$ cat config.mk
export PLATFORM = asap7
export DESIGN_NAME = mcu_cmd_decoder
export DESIGN_NICKNAME = d
export VERILOG_FILES = /design/src/rtl/mcu_cmd_pkg.sv /design/src/rtl/cmd_regfile.sv /design/src/rtl/mcu_cmd_decoder.sv
export SDC_FILE = /design/constraint.sdc
export NUM_CORES = 1
export LEC_CHECK = 0
export CORE_MARGIN = 1.2
export CORE_UTILIZATION = 64
export CORNER = TC
export DETAILED_ROUTE_END_ITERATION = 10
export DONT_BUFFER_PORTS = 1
export PLACE_DENSITY = 0.79
export SETUP_SLACK_MARGIN = 50.0
export SLEW_MARGIN = 20
export SYNTH_ARGS = -nofsm -noshare
export SYNTH_HDL_FRONTEND = slang
export SYNTH_HIERARCHICAL = 1
export SYNTH_MINIMUM_KEEP_SIZE = 0
export SYNTH_SLANG_ARGS = --single-unit
$ cat constraint.sdc
# times in ps, capacitances in fF
create_clock -name CLK -period 470 [get_ports CLK]
set_input_delay 23.5 -clock CLK [delete_from_list [all_inputs] [get_ports CLK]]
set_output_delay 23.5 -clock CLK [all_outputs]
set_load 5 [all_outputs]
$ cat src/rtl/mcu_cmd_pkg.sv
// Shared constants for the MCU command decoder: opcodes, status codes,
// FSM state encoding and frame field positions.
package mcu_cmd_pkg;

    localparam logic [7:0] OP_LED_WR  = 8'h01;
    localparam logic [7:0] OP_REG_WR  = 8'h02;
    localparam logic [7:0] OP_REG_RD  = 8'h03;
    localparam logic [7:0] OP_ID_RD   = 8'h04;
    localparam logic [7:0] OP_CLR_OVR = 8'h05;

    localparam logic [7:0] ST_OK       = 8'h00;
    localparam logic [7:0] ST_BAD_OP   = 8'hE1;
    localparam logic [7:0] ST_BAD_ADDR = 8'hE2;

    typedef enum logic [2:0] {
        S_IDLE = 3'b001,
        S_EXEC = 3'b010,
        S_RESP = 3'b100
    } state_t;

    // Command frame: opcode, address, wdata. Response frame adds status/seq/flag.
    localparam int unsigned F_OP_LSB   = 56;
    localparam int unsigned F_ADDR_LSB = 48;
    localparam int unsigned F_ST_LSB   = 48;
    localparam int unsigned F_SEQ_LSB  = 40;
    localparam int unsigned F_OVR_LSB  = 32;
    localparam int unsigned F_DATA_LSB = 0;

    function automatic logic [63:0] build_resp(input logic [7:0]  op,
                                               input logic [7:0]  st,
                                               input logic [7:0]  seq,
                                               input logic        ovr,
                                               input logic [31:0] data);
        return {op, st, seq, 7'b0, ovr, data};
    endfunction

endpackage

$ cat src/rtl/cmd_regfile.sv
// Configuration register bank: synchronous write port, combinational read
// port and a flattened view of every register.
module cmd_regfile #(
    parameter int unsigned NUM_REGS = 16,
    parameter int unsigned ADDR_W   = 4
) (
    input  logic                     i_clk,
    input  logic                     i_rst_n,
    input  logic                     i_we,
    input  logic [ADDR_W-1:0]        i_waddr,
    input  logic [31:0]              i_wdata,
    input  logic [ADDR_W-1:0]        i_raddr,
    output logic [31:0]              o_rdata,
    output logic [NUM_REGS*32-1:0]   o_flat
);

    logic [31:0] r_mem [NUM_REGS];

    always_ff @(posedge i_clk or negedge i_rst_n) begin
        if (!i_rst_n) begin
            for (int unsigned i = 0; i < NUM_REGS; i++) r_mem[i] <= '0;
        end else if (i_we) begin
            r_mem[i_waddr] <= i_wdata;
        end
    end

    assign o_rdata = r_mem[i_raddr];

    always_comb begin
        o_flat = '0;
        for (int unsigned i = 0; i < NUM_REGS; i++) o_flat[32*i +: 32] = r_mem[i];
    end

endmodule

$ cat src/rtl/mcu_cmd_decoder.sv
// Executes 64-bit SPI command frames in the CLK domain and returns one
// response frame per accepted command over a valid/ready handshake.
module mcu_cmd_decoder
    import mcu_cmd_pkg::*;
#(
    parameter int unsigned NUM_REGS = 16,
    parameter int unsigned ADDR_W   = 4,
    parameter logic [31:0] ID_WORD  = 32'hE7C1_0001,
    parameter logic [7:0]  LED_INIT = 8'h00
) (
    input  logic                    CLK,
    input  logic                    RST_N,
    input  logic [63:0]             RX_DATA,
    input  logic                    RX_VLD,
    output logic [63:0]             TX_DATA,
    output logic                    TX_VLD,
    input  logic                    TX_RDY,
    output logic [7:0]              LED,
    output logic [NUM_REGS*32-1:0]  REG_FLAT,
    output logic                    BUSY,
    output logic                    OVERRUN
);

    localparam logic [8:0] NREGS9 = 9'(NUM_REGS);

    state_t      r_state, w_state_nxt;
    logic [7:0]  r_op, r_addr, r_seq, r_led;
    logic [31:0] r_wdata;
    logic [63:0] r_tx_data;
    logic        r_tx_vld, r_ovr;

    logic        w_accept, w_drop, w_exec, w_ovr_nxt;
    logic        w_addr_ok, w_led_we, w_reg_we, w_clr;
    logic [7:0]  w_status;
    logic [31:0] w_resp_data, w_reg_rd;
    logic        w_unused;

    assign w_unused = &{1'b0, RX_DATA[47:32]};

    always_ff @(posedge CLK or negedge RST_N) begin
        if (!RST_N) r_state <= S_IDLE;
        else        r_state <= w_state_nxt;
    end

    // A frame arriving on the completing handshake cycle is a new command, not a drop.
    always_comb begin
        w_state_nxt = r_state;
        w_accept    = 1'b0;
        w_drop      = 1'b0;
        w_exec      = 1'b0;
        case (r_state)
            S_IDLE: if (RX_VLD) begin
                w_accept    = 1'b1;
                w_state_nxt = S_EXEC;
            end
            S_EXEC: begin
                w_exec      = 1'b1;
                w_drop      = RX_VLD;
                w_state_nxt = S_RESP;
            end
            S_RESP: if (r_tx_vld && TX_RDY) begin
                w_state_nxt = RX_VLD ? S_EXEC : S_IDLE;
                w_accept    = RX_VLD;
            end else begin
                w_drop      = RX_VLD;
            end
            default: w_state_nxt = S_IDLE;
        endcase
    end

    assign w_addr_ok = {1'b0, r_addr} < NREGS9;

    always_comb begin
        w_status    = ST_OK;
        w_resp_data = '0;
        w_led_we    = 1'b0;
        w_reg_we    = 1'b0;
        w_clr       = 1'b0;
        case (r_op)
            OP_LED_WR: begin
                w_led_we    = 1'b1;
                w_resp_data = {24'h0, r_wdata[7:0]};
            end
            OP_REG_WR: if (w_addr_ok) begin
                w_reg_we    = 1'b1;
                w_resp_data = r_wdata;
            end else w_status = ST_BAD_ADDR;
            OP_REG_RD: if (w_addr_ok) w_resp_data = w_reg_rd;
                       else           w_status    = ST_BAD_ADDR;
            OP_ID_RD:   w_resp_data = ID_WORD;
            OP_CLR_OVR: w_clr       = 1'b1;
            default:    w_status    = ST_BAD_OP;
        endcase
    end

    // A drop in the same cycle as CLR_OVR keeps the flag set.
    assign w_ovr_nxt = w_drop | (r_ovr & ~(w_exec & w_clr));

    always_ff @(posedge CLK or negedge RST_N) begin
        if (!RST_N) begin
            r_op      <= '0;
            r_addr    <= '0;
            r_wdata   <= '0;
            r_seq     <= '0;
            r_tx_data <= '0;
            r_tx_vld  <= 1'b0;
            r_led     <= LED_INIT;
            r_ovr     <= 1'b0;
        end else begin
            r_ovr <= w_ovr_nxt;
            if (w_accept) begin
                r_op    <= RX_DATA[F_OP_LSB +: 8];
                r_addr  <= RX_DATA[F_ADDR_LSB +: 8];
                r_wdata <= RX_DATA[F_DATA_LSB +: 32];
                r_seq   <= r_seq + 8'd1;
            end
            if (w_exec) begin
                r_tx_vld  <= 1'b1;
                r_tx_data <= build_resp(r_op, w_status, r_seq, w_ovr_nxt, w_resp_data);
                if (w_led_we) r_led <= r_wdata[7:0];
            end else if (r_tx_vld && TX_RDY) begin
                r_tx_vld <= 1'b0;
            end
        end
    end

    cmd_regfile #(
        .NUM_REGS (NUM_REGS),
        .ADDR_W   (ADDR_W)
    ) u_regfile (
        .i_clk   (CLK),
        .i_rst_n (RST_N),
        .i_we    (w_exec & w_reg_we),
        .i_waddr (r_addr[ADDR_W-1:0]),
        .i_wdata (r_wdata),
        .i_raddr (r_addr[ADDR_W-1:0]),
        .o_rdata (w_reg_rd),
        .o_flat  (REG_FLAT)
    );

    assign TX_DATA = r_tx_data;
    assign TX_VLD  = r_tx_vld;
    assign LED     = r_led;
    assign BUSY    = (r_state != S_IDLE);
    assign OVERRUN = r_ovr;

endmodule

==> reports/metrics.cfg, run 1 <==
[run_status]
outcome = finished clean

[sta]
fin_tns_setup_ps = 0
fin_crit_ps = 437
finalHoldViolCount = 0
period_share_pct = 93.0
fin_worst_skew_ps = 12.0
rsz0062_at_grt = true
worst_slack_ps = 33.0
max_freq_mhz = 2290
final-setup-viol-count = 0
slew_headroom_pct = 5.79
max_slew.worst_pin.slew_ps = 301
maxSlewViolCount = 0

[setup_path]
crit_required_ps = 542
path_cells = INVx5 -> BUFx24 -> NAND2x1 -> OA211x2 -> OA33x2 -> AND2x4 -> NAND2x1 -> OA211x2 -> AOI21x1
path_max_fanout = 85
cp-start-kind = register
crit_buf_inv = 2
critPathTopFamily = compound AO/OA/AOI/OAI gates
cp.arrival_ps = 509
endpoint_kind = register
crit_path_top_delay_cell = DFFASRHQNx1
r2r_slack_ps = 33
crit_type = register to register
critPathMaxStageDelay_ps = 71

[synthesis]
ys_seq_area_share_pct = 49.4
synth_cell_types = 35
ys_seq_elements = 633
syn_inst = 3500
ys.flop_type = DFFASRHQNx1
yosysWarnings = 33
async_flop_share_pct = 100
avgSynthCellArea_sq_um = 0.139
synthesis.area_sq_um = 486

[clocking]
clock-sinks = 633
cts_tree = done
cts_root_buf = BUFx8
cts_max_level = 2
cts.clk_slew.worst_paths_ps = 21
clock_path_buffers = 3
clkLatencyLatePin_ps = 98
numCtsBuffers = 36

[drt]
dr.first_iter.drc_count = 1223
wl_per_cell_um = 2.95
m3RoutedLength_mm = 6.69
vias = 35100
routed_wirelength_mm = 13.2
drt-m2-wl_mm = 3.59
dr.pass1.iters = 6
via_per_inst = 7.84
m4_length_mm = 2.20
remaining_drc_errors = 0
antenna_left = 0

[power]
ir_drop_mv = 8.14
clkPwrFrac_pct = 24.4
p_int_mw = 2.77
p_leak_nw = 398
swShare_pct = 43.1
combPwrFrac_pct = 49.8
switchingPower_mw = 2.09
p_per_area_nw_per_um2 = 9070
seq_power_share_pct = 25.8

[final_layout]
syn2layout_area_growth_pct = 10.3
antenna_cells = 0
layout_common_cells = DFFASRHQNx1 (633), TIEHIx1 (633), INVx1 (621)
drive_above_1_share_pct = 22.4
postLayoutCoreUtil_pct = 71.5
layout.nets = 4269

[grt]
grt_pass1_vias = 30100
grt.total_usage_pct = 16.9
grt_pass1_wl_mm = 18.7
grt_max_degree = 134
gr-total-overflow = 0

[floorplanning]
rows = 101
die_x_um = 29.9
core_sq_um = 750
pin_count = 655
start_util_pct = 64.8
die_h_um = 29.9
die_area_sq_um = 897

[place]
hpwl_mm = 9.48
place_ws_ps = 41.0
io_buffer_count = 0
place.gp.congestion = 0.600

[run]
max_cap_violations = 0

[min_path]
holdCritPathClass = input port to register

==> repair_timing <==
action | in CTS | in global routing
endpoints found under the setup margin | 96 | 193
pin swaps | 0 | 3
cloned | 0 | 2
setup buffers | 5 | 6
hold endpoints to repair | 202 | 1
hold buffers | 219 | 1
==> cell families (layout without fill, tap and decap cells) <==
| family | count (synthesis) | in the layout | synth area share (%) |
|---|---|---|---|
| simple gates | 962 | 962 | 17.9 |
| compound gates | 982 | 982 | 20.8 |
| flops | 633 | 633 | 49.4 |
| other cells | 3 | 643 | 0.0270 |
| buf+inv | 913 | 1001 | 11.6 |
| xor+xnor | 7 | 7 | 0.231 |
==> cells in the mapped netlist, types with 3 or more instances <==
| cell type | n | share of area (%) |
|---|---|---|
| DFFASRHQNx1 | 633 | 49 |
| INVx1 | 625 | 5.6 |
| AO21x1 | 477 | 8.6 |
| NOR2x1 | 430 | 7.7 |
| NAND2x1 | 407 | 7.3 |
| OA211x2 | 271 | 6.5 |
| BUFx2 | 171 | 2.6 |
| OA21x2 | 134 | 2.8 |
| OA33x2 | 64 | 1.9 |
| AND2x2 | 45 | 0.81 |
| BUFx3 | 33 | 0.59 |
| AND2x4 | 32 | 0.96 |
| BUFx4f | 30 | 0.72 |
| BUFx6f | 28 | 0.84 |
| BUFx12f | 23 | 1.2 |
| AND3x1 | 15 | 0.27 |
| AOI21x1 | 15 | 0.36 |
| OAI22x1 | 13 | 0.39 |
| OR4x1 | 9 | 0.19 |
| AND5x1 | 7 | 0.17 |
| OR3x1 | 5 | 0.090 |
| XOR2x2 | 5 | 0.17 |
| AO221x1 | 4 | 0.12 |
| AND4x1 | 3 | 0.063 |
| OAI21x1 | 3 | 0.072 |
| OR2x2 | 3 | 0.054 |
| OR5x1 | 3 | 0.072 |
==> tightest hold or removal path: cells and delay by family <==
family	cells	cell delay (ps)
AOI/OAI and AO/OA	1	17
buffers and inverters	4	66
and+or+nand+nor	1	18
==> through the flow <==
| stage | hold WS, ps | total power, mW | cells | cell area (sq um) |
|---|---|---|---|---|
| global route | 8.41 | 4.98 | 4481 | 536 |
| global placement | 30.4 | 3.49 | 4181 | 502 |
| finish | 10.9 | 4.86 | 4481 | 536 |
| floorplan | -3.17 | 3.29 | 4140 | 514 |
| detailed placement | 30.1 | 3.50 | 4181 | 502 |
| CTS | 5.41 | 4.80 | 4470 | 533 |
==> area by class of cell <==
class,instances,area [sq um]
Clock buffer,55,13.6
Clock inverter,10,1.41
Fill cell,3877,214
Inverter,628,27.7
Multi-Input combinational cell,1951,190
Sequential cell,633,240
Tap cell,253,7.38
Tie cell,643,28.1
Timing Repair Buffer,308,27.9
==> per-layer routing <==
layer	track usage (%)	vias up	share of wire [%]
M1	-	11900	-
M2	33.6	19200	27
M3	36.3	3455	51
M4	8.11	549	17
M5	5.12	6	5.6
M6	0	2	0.030
M7	0	-	0.023
==> flip-flops by register name, indices dropped and copies added, names as in the netlist <==
| name | flops |
|---|---|
| TX_VLD | 1 |
| OVERRUN | 1 |
| LED | 8 |
| r_state | 3 |
| r_op | 8 |
| r_seq | 8 |
| u_regfile/o_flat | 512 |
| r_wdata | 32 |
| TX_DATA | 52 |
| r_addr | 8 |
==> power by group through the flow <==
stage	combinational [mW]	sequential, mW	clock (mW)
after floorplan	2.03	1.26	0
after global placement	2.21	1.28	0
after detailed placement	2.22	1.28	0
after CTS	2.37	1.25	1.18
after global routing	2.49	1.26	1.22
final	2.42	1.25	1.19
==> path summary, 6_finish.rpt <==
path / start / endpoint / cells after the start
worst max-delay path: r_addr[1]$_DFFE_PN0P_ / TX_DATA[30]$_DFFE_PN0P_ / 9
worst min-delay path: RX_DATA[48] / r_addr[0]$_DFFE_PN0P_ / 6
worst max register to register: r_addr[1]$_DFFE_PN0P_ / TX_DATA[30]$_DFFE_PN0P_ / 9
worst min register to register: TX_DATA[21]$_DFFE_PN0P_ / TX_DATA[21]$_DFFE_PN0P_ / 1
max in group asynchronous: RST_N / r_addr[5]$_DFFE_PN0P_ / 8
min in group asynchronous: RST_N / u_regfile/o_flat[119]$_DFFE_PN0P_ / 6
Power figures use the tool's default switching activity.
==> inputs of run 2 (changes only) <==
clock period = 490 ps   (was 470 ps; I/O delays follow)
==> run 2 against run 1 <==
  * Wire length increased by 0.12%
  * Cell area is 0.71% lower
  * Die area stayed put
  * Clock skew down 1.4 ps
  * First-iteration DRC count grew 10%
  * Clock power is 5% lower
  * Largest cell class unchanged
  * Highest routed layer is now M6
==> reports/metrics.cfg, run 2 (synthesized netlist as in run 1, its figures left out) <==
[setup_path]
cp.arrival_ps = 493  ; -16 ps
cp-start-kind = register
r2r_slack_ps = 67  ; +34 ps
cp-startpoint = r_op[7]$_DFFE_PN0P_
reg2reg_depth = 8  ; -1
endpoint_kind = register
r2r_start = r_op[7]$_DFFE_PN0P_
cp-endpoint = u_regfile/o_flat[79]$_DFFE_PN0P_
crit_type = register to register
r2r-end = u_regfile/o_flat[79]$_DFFE_PN0P_
path_max_fanout = 64  ; -25%
crit_required_ps = 560  ; +18 ps

[clocking]
cts_max_level = 2  ; unchanged
cts_tree = done
numCtsBuffers = 36  ; unchanged
clkLatencyLatePin_ps = 96  ; -3 ps
clock_path_buffers = 3  ; unchanged
cts_root_buf = BUFx8
cts.clk_slew.worst_paths_ps = 17  ; -5 ps
clock-sinks = 633  ; unchanged

[drt]
m4_length_mm = 2.15  ; -2.2%
remaining_drc_errors = 0  ; unchanged
m3RoutedLength_mm = 6.72  ; +0.48%
via_per_inst = 7.85  ; +0.14%
routed_wirelength_mm = 13.2  ; +0.12%
drt-m2-wl_mm = 3.57  ; -0.78%
vias = 35000  ; -0.37%
antenna_left = 0  ; unchanged
dr.first_iter.drc_count = 1345  ; +10%
wl_per_cell_um = 2.97  ; +0.64%
dr.pass1.iters = 5  ; -1

[power]
p_leak_nw = 390  ; -1.9%
switchingPower_mw = 2.00  ; -4.4%
combPwrFrac_pct = 49.7  ; about the same
ir_drop_mv = 6.95  ; -15%
p_per_area_nw_per_um2 = 8720  ; -3.9%
clkPwrFrac_pct = 24.3  ; about the same
p_int_mw = 2.64  ; -4.7%
seq_power_share_pct = 26.1  ; +0.3 points
swShare_pct = 43.1  ; +0.084 points

[floorplanning]
core_sq_um = 750  ; unchanged
pin_count = 655  ; unchanged
die_area_sq_um = 897  ; unchanged
die_x_um = 29.9  ; unchanged
start_util_pct = 64.8  ; unchanged
rows = 101  ; unchanged
die_h_um = 29.9  ; unchanged

[place]
io_buffer_count = 0  ; unchanged
place.gp.congestion = 0.587  ; -2.1%
hpwl_mm = 9.45  ; -0.27%
dp.cells = 4170  ; -0.26%

[sta]
maxSlewViolCount = 0  ; unchanged
fin_worst_skew_ps = 10.6  ; -1.35 ps
rsz0062_at_grt = false
period_share_pct = 86.4  ; -6.6 points
max_slew.worst_pin.slew_ps = 251  ; -50.8 ps
finalHoldViolCount = 0  ; unchanged
slew_headroom_pct = 21.7  ; +16 points
fin_crit_ps = 423  ; -13.7 ps
max_freq_mhz = 2360  ; +3.2%
fin_tns_setup_ps = 0  ; unchanged
final-setup-viol-count = 0  ; unchanged

[final_layout]
antenna_cells = 0  ; unchanged
drive_above_1_share_pct = 21.9  ; -0.50 points
syn2layout_area_growth_pct = 9.48
layout_common_cells = DFFASRHQNx1 (633), TIEHIx1 (633), INVx1 (620)
stdcell_count = 4458  ; -0.51%
postLayoutCoreUtil_pct = 70.9  ; -0.51 points
largest_register_ff_count = 512  ; unchanged
layout.nets = 4248  ; -0.49%

[run_status]
outcome = finished clean

[grt]
grt.total_usage_pct = 17.0  ; +0.11 points
gr-total-overflow = 0  ; unchanged
grt_max_degree = 137  ; +2.2%
grt_pass1_vias = 30300  ; +0.82%
grt_pass1_wl_mm = 18.8  ; +0.56%

[run]
max_cap_violations = 0  ; unchanged

[min_path]
holdCritPathClass = input port to asynchronous set/reset pin

## run 2: stage by stage
| stage | setup slack (ps) | total power, mW | hold slack [ps] | instance area [sq um] |
|---|---|---|---|---|
| 6_report | 66.7 | 4.64 | 11.2 | 532 |
| 5_1_grt | 58.6 | 4.75 | 8.90 | 532 |
| 4_1_cts | 54.2 | 4.57 | 0.288 | 530 |
| 3_3_place_gp | 59.4 | 3.34 | 29.5 | 500 |
| 2_1_floorplan | 91.3 | 3.16 | -2.17 | 514 |
| 3_5_place_dp | 54.1 | 3.35 | 28.0 | 500 |
## run 2: worst min path at each step
stage                     cells past startpoint   start                                end
final                                         5   RST_N  u_regfile/o_flat[111]$_DFFE_PN0P_
after detailed placement                      1   RST_N   u_regfile/o_flat[48]$_DFFE_PN0P_
after global routing                          6  TX_RDY                 TX_VLD$_DFFE_PN0P_
after global placement                        1   RST_N  u_regfile/o_flat[112]$_DFFE_PN0P_
after floorplan                               0   RST_N             r_state[0]$_DFFE_PN1P_
after CTS                                     5  RX_VLD                  OVERRUN$_DFF_PN0_
## run 2: power groups by stage
stage,combinational [mW],clock [mW],sequential [mW]
floorplan,1.95,0,1.21
global placement,2.11,0,1.23
detailed placement,2.12,0,1.23
CTS,2.25,1.12,1.21
global route,2.37,1.16,1.21
finish,2.30,1.13,1.21
## run 2: metal layers
metal / vias up / global-route usage, % / part of all wire [%]
M1: 11900 / - / -
M4: 542 / 8.29 / 16
M2: 19300 / 33.3 / 27
M3: 3298 / 36.7 / 51
M5: 2 / 5.39 / 6.1
M6: 0 / 0 / 0.015
M7: - / 0 / 0
## run 2: timing repair
action	4_1_cts	5_1_grt
hold endpoints to repair	195	1
pin swaps	0	1
setup endpoints to repair	2	152
hold buffers	216	1
setup buffers	0	7
## run 2: final cells by class
type | instances | area (sq um)
Clock buffer | 57 | 13.7
Clock inverter | 6 | 0.612
Fill cell | 3848 | 218
Inverter | 628 | 27.7
Multi-Input combinational cell | 1951 | 189
Sequential cell | 633 | 240
Tap cell | 253 | 7.38
Tie cell | 643 | 28.1
Timing Repair Buffer | 287 | 24.8
## run 2: critical path, cell delays in order, from the launching register on
cell and delay (ps):
DFFASRHQNx1 70, AND5x2 48, AND4x2 43, AND3x4 38, NAND2x1 15, OR4x1 40
BUFx8 42, NAND2x2 33, OA21x2 26
==> inputs of run 3 (changes only) <==
CORE_UTILIZATION = 30   (was 64)
PLACE_DENSITY = 0.43   (was 0.79)
==> run 3 against run 2 <==
  * Setup slack got worse by 9.1 ps
  * Sequential power about the same
  * Largest cell class unchanged
  * Largest power group unchanged
  * Critical path type unchanged
  * Clock power is 9% higher
==> reports/metrics.cfg, run 3 (synthesized netlist as in run 1, its figures left out) <==
[drt]
routed_wirelength_mm = 16.3  ; +23%
dr.first_iter.drc_count = 872  ; -35%
dr.pass1.iters = 4  ; -1
m4_length_mm = 1.65  ; -23%
drt-m2-wl_mm = 5.72  ; +60%
wl_per_cell_um = 3.49  ; +17%
antenna_left = 0  ; unchanged
via_per_inst = 7.37  ; -6.1%
vias = 34300  ; -1.9%
m3RoutedLength_mm = 8.18  ; +22%
remaining_drc_errors = 0  ; unchanged

[floorplanning]
core_sq_um = 1610  ; +110%
start_util_pct = 30.3  ; -35 points
rows = 148  ; +47%
die_h_um = 42.6  ; +42%
die_x_um = 42.6  ; +42%
die_area_sq_um = 1820  ; +100%
pin_count = 655  ; unchanged

[setup_path]
path_max_fanout = 14  ; -78%
crit_required_ps = 565  ; +5 ps
cp.arrival_ps = 507  ; +14 ps
cp-start-kind = register
endpoint_kind = register
crit_type = register to register

[power]
p_int_mw = 2.73  ; +3.6%
seq_power_share_pct = 24.9  ; -1.2 points
clkPwrFrac_pct = 25.4  ; +1.1 points
ir_drop_mv = 4.01  ; -42%
combPwrFrac_pct = 49.8  ; about the same
p_leak_nw = 409  ; +4.8%
p_per_area_nw_per_um2 = 8860  ; +1.6%
switchingPower_mw = 2.10  ; +5.1%
swShare_pct = 43.5  ; +0.36 points

[sta]
timing.hold.ws_ps = 11.8  ; +0.637 ps
slew_headroom_pct = 27.2  ; +5.6 points
fin_worst_skew_ps = 14.1  ; +3.46 ps
max_freq_mhz = 2310  ; -2.1%
fin_tns_setup_ps = 0  ; unchanged
fin_crit_ps = 432  ; +9.10 ps
period_share_pct = 88.2  ; +1.9 points
maxSlewViolCount = 0  ; unchanged
max_slew.worst_pin.slew_ps = 233  ; -17.9 ps
final-setup-viol-count = 0  ; unchanged
finalHoldViolCount = 0  ; unchanged
rsz0062_at_grt = true

[grt]
grt_pass1_wl_mm = 22.1  ; +17%
grt_max_degree = 137  ; unchanged
grt_pass1_vias = 29800  ; -1.6%
grt.total_usage_pct = 10.4  ; -6.7 points
gr-total-overflow = 0  ; unchanged

[clocking]
clock_path_buffers = 3  ; unchanged
numCtsBuffers = 40  ; +11%
cts_tree = done
cts_max_level = 2  ; unchanged
cts_setup_buffers = 0  ; unchanged
cts.clk_slew.worst_paths_ps = 19  ; +3 ps
clock-sinks = 633  ; unchanged
cts_root_buf = BUFx8
clkLatencyLatePin_ps = 103  ; +7 ps

[run_status]
outcome = finished clean

[place]
place.gp.congestion = 0.570  ; -2.9%
io_buffer_count = 0  ; unchanged
hpwl_mm = 12.2  ; +29%

[final_layout]
layout_common_cells = DFFASRHQNx1 (633), TIEHIx1 (633), INVx1 (621)
fill_cells = 8214  ; +110%
largest_register_ff_count = 512  ; unchanged
antenna_cells = 0  ; unchanged
layout.nets = 4330  ; +1.9%
drive_above_1_share_pct = 23.5  ; +1.6 points
syn2layout_area_growth_pct = 12.3

[run]
max_cap_violations = 0  ; unchanged

[min_path]
holdCritPathClass = input port to register

-- run 3: changes by cell type in the layout (fill, tap and decap cells not counted), sizes merged --
cell	delta
INV	+3
BUF	+81
-- run 3: critical path, cell delays in order (launching register included) --
cell and delay, ps:
DFFASRHQNx1 72, AND5x2 53, AND4x2 41, AND3x2 50
INVx1 14, OR5x2 74, BUFx3 42, NAND2x1 18
OA21x2 23
-- run 3: what timing repair did --
| action | 4_1_cts | 5_1_grt |
|---|---|---|
| hold buffers | 255 | 0 |
| hold endpoints to repair | 470 | 0 |
| setup endpoints to repair | 180 | 92 |
-- run 3: power groups by stage --
stage / combinational (mW) / clock (mW) / sequential [mW]
floorplan: 1.95 / 0 / 1.21
global placement: 2.31 / 0 / 1.22
detailed placement: 2.31 / 0 / 1.23
CTS: 2.45 / 1.24 / 1.20
global route: 2.55 / 1.29 / 1.21
finish: 2.41 / 1.23 / 1.20
-- run 3: area by class of cell --
type | count | area [sq um] | area share (%)
flip-flops and latches | 633 | 240 | 44.0
multi-input cells | 1951 | 190 | 34.7
repair buffers | 365 | 33.7 | 6.17
tie cells | 643 | 28.1 | 5.15
inverters | 628 | 27.6 | 5.07
clock buffers | 60 | 15.0 | 2.76
well taps | 371 | 10.8 | 1.98
clock inverters | 9 | 0.744 | 0.136
-- run 3: worst paths after layout --
kind / startpoint / endpoint / slack [ps] / cells past startpoint
max in group asynchronous: RST_N / u_regfile/o_flat[21]$_DFFE_PN0P_ / 178 / 9
min: RX_DATA[5] / r_wdata[5]$_DFFE_PN0P_ / 12 / 6
min reg2reg: TX_DATA[20]$_DFFE_PN0P_ / TX_DATA[20]$_DFFE_PN0P_ / 56 / 1
max reg2reg: r_op[6]$_DFFE_PN0P_ / u_regfile/o_flat[163]$_DFFE_PN0P_ / 58 / 8
max: r_op[6]$_DFFE_PN0P_ / u_regfile/o_flat[163]$_DFFE_PN0P_ / 58 / 8
min in group asynchronous: RST_N / r_wdata[3]$_DFFE_PN0P_ / 14 / 6
-- run 3: routing by layer --
metal | share of wire [%] | track usage, %
M2 | 35 | 20.7
M3 | 50 | 22.2
M4 | 10 | 4.86
M5 | 4.4 | 2.61
M6 | 0.012 | 0.0136
M7 | 0 | 0
-- run 3: through the flow --
step	cell area [sq um]	util [%]	power (mW)	cells	setup WS (ps)
after floorplan	514	-	3.16	4140	91.3
after global placement	509	31.7	3.53	4333	36.6
after detailed placement	510	31.7	3.54	4334	35.3
after CTS	544	33.9	4.90	4658	53.3
after global routing	546	34.0	5.05	4660	48.0
final	546	34.0	4.84	4660	57.6
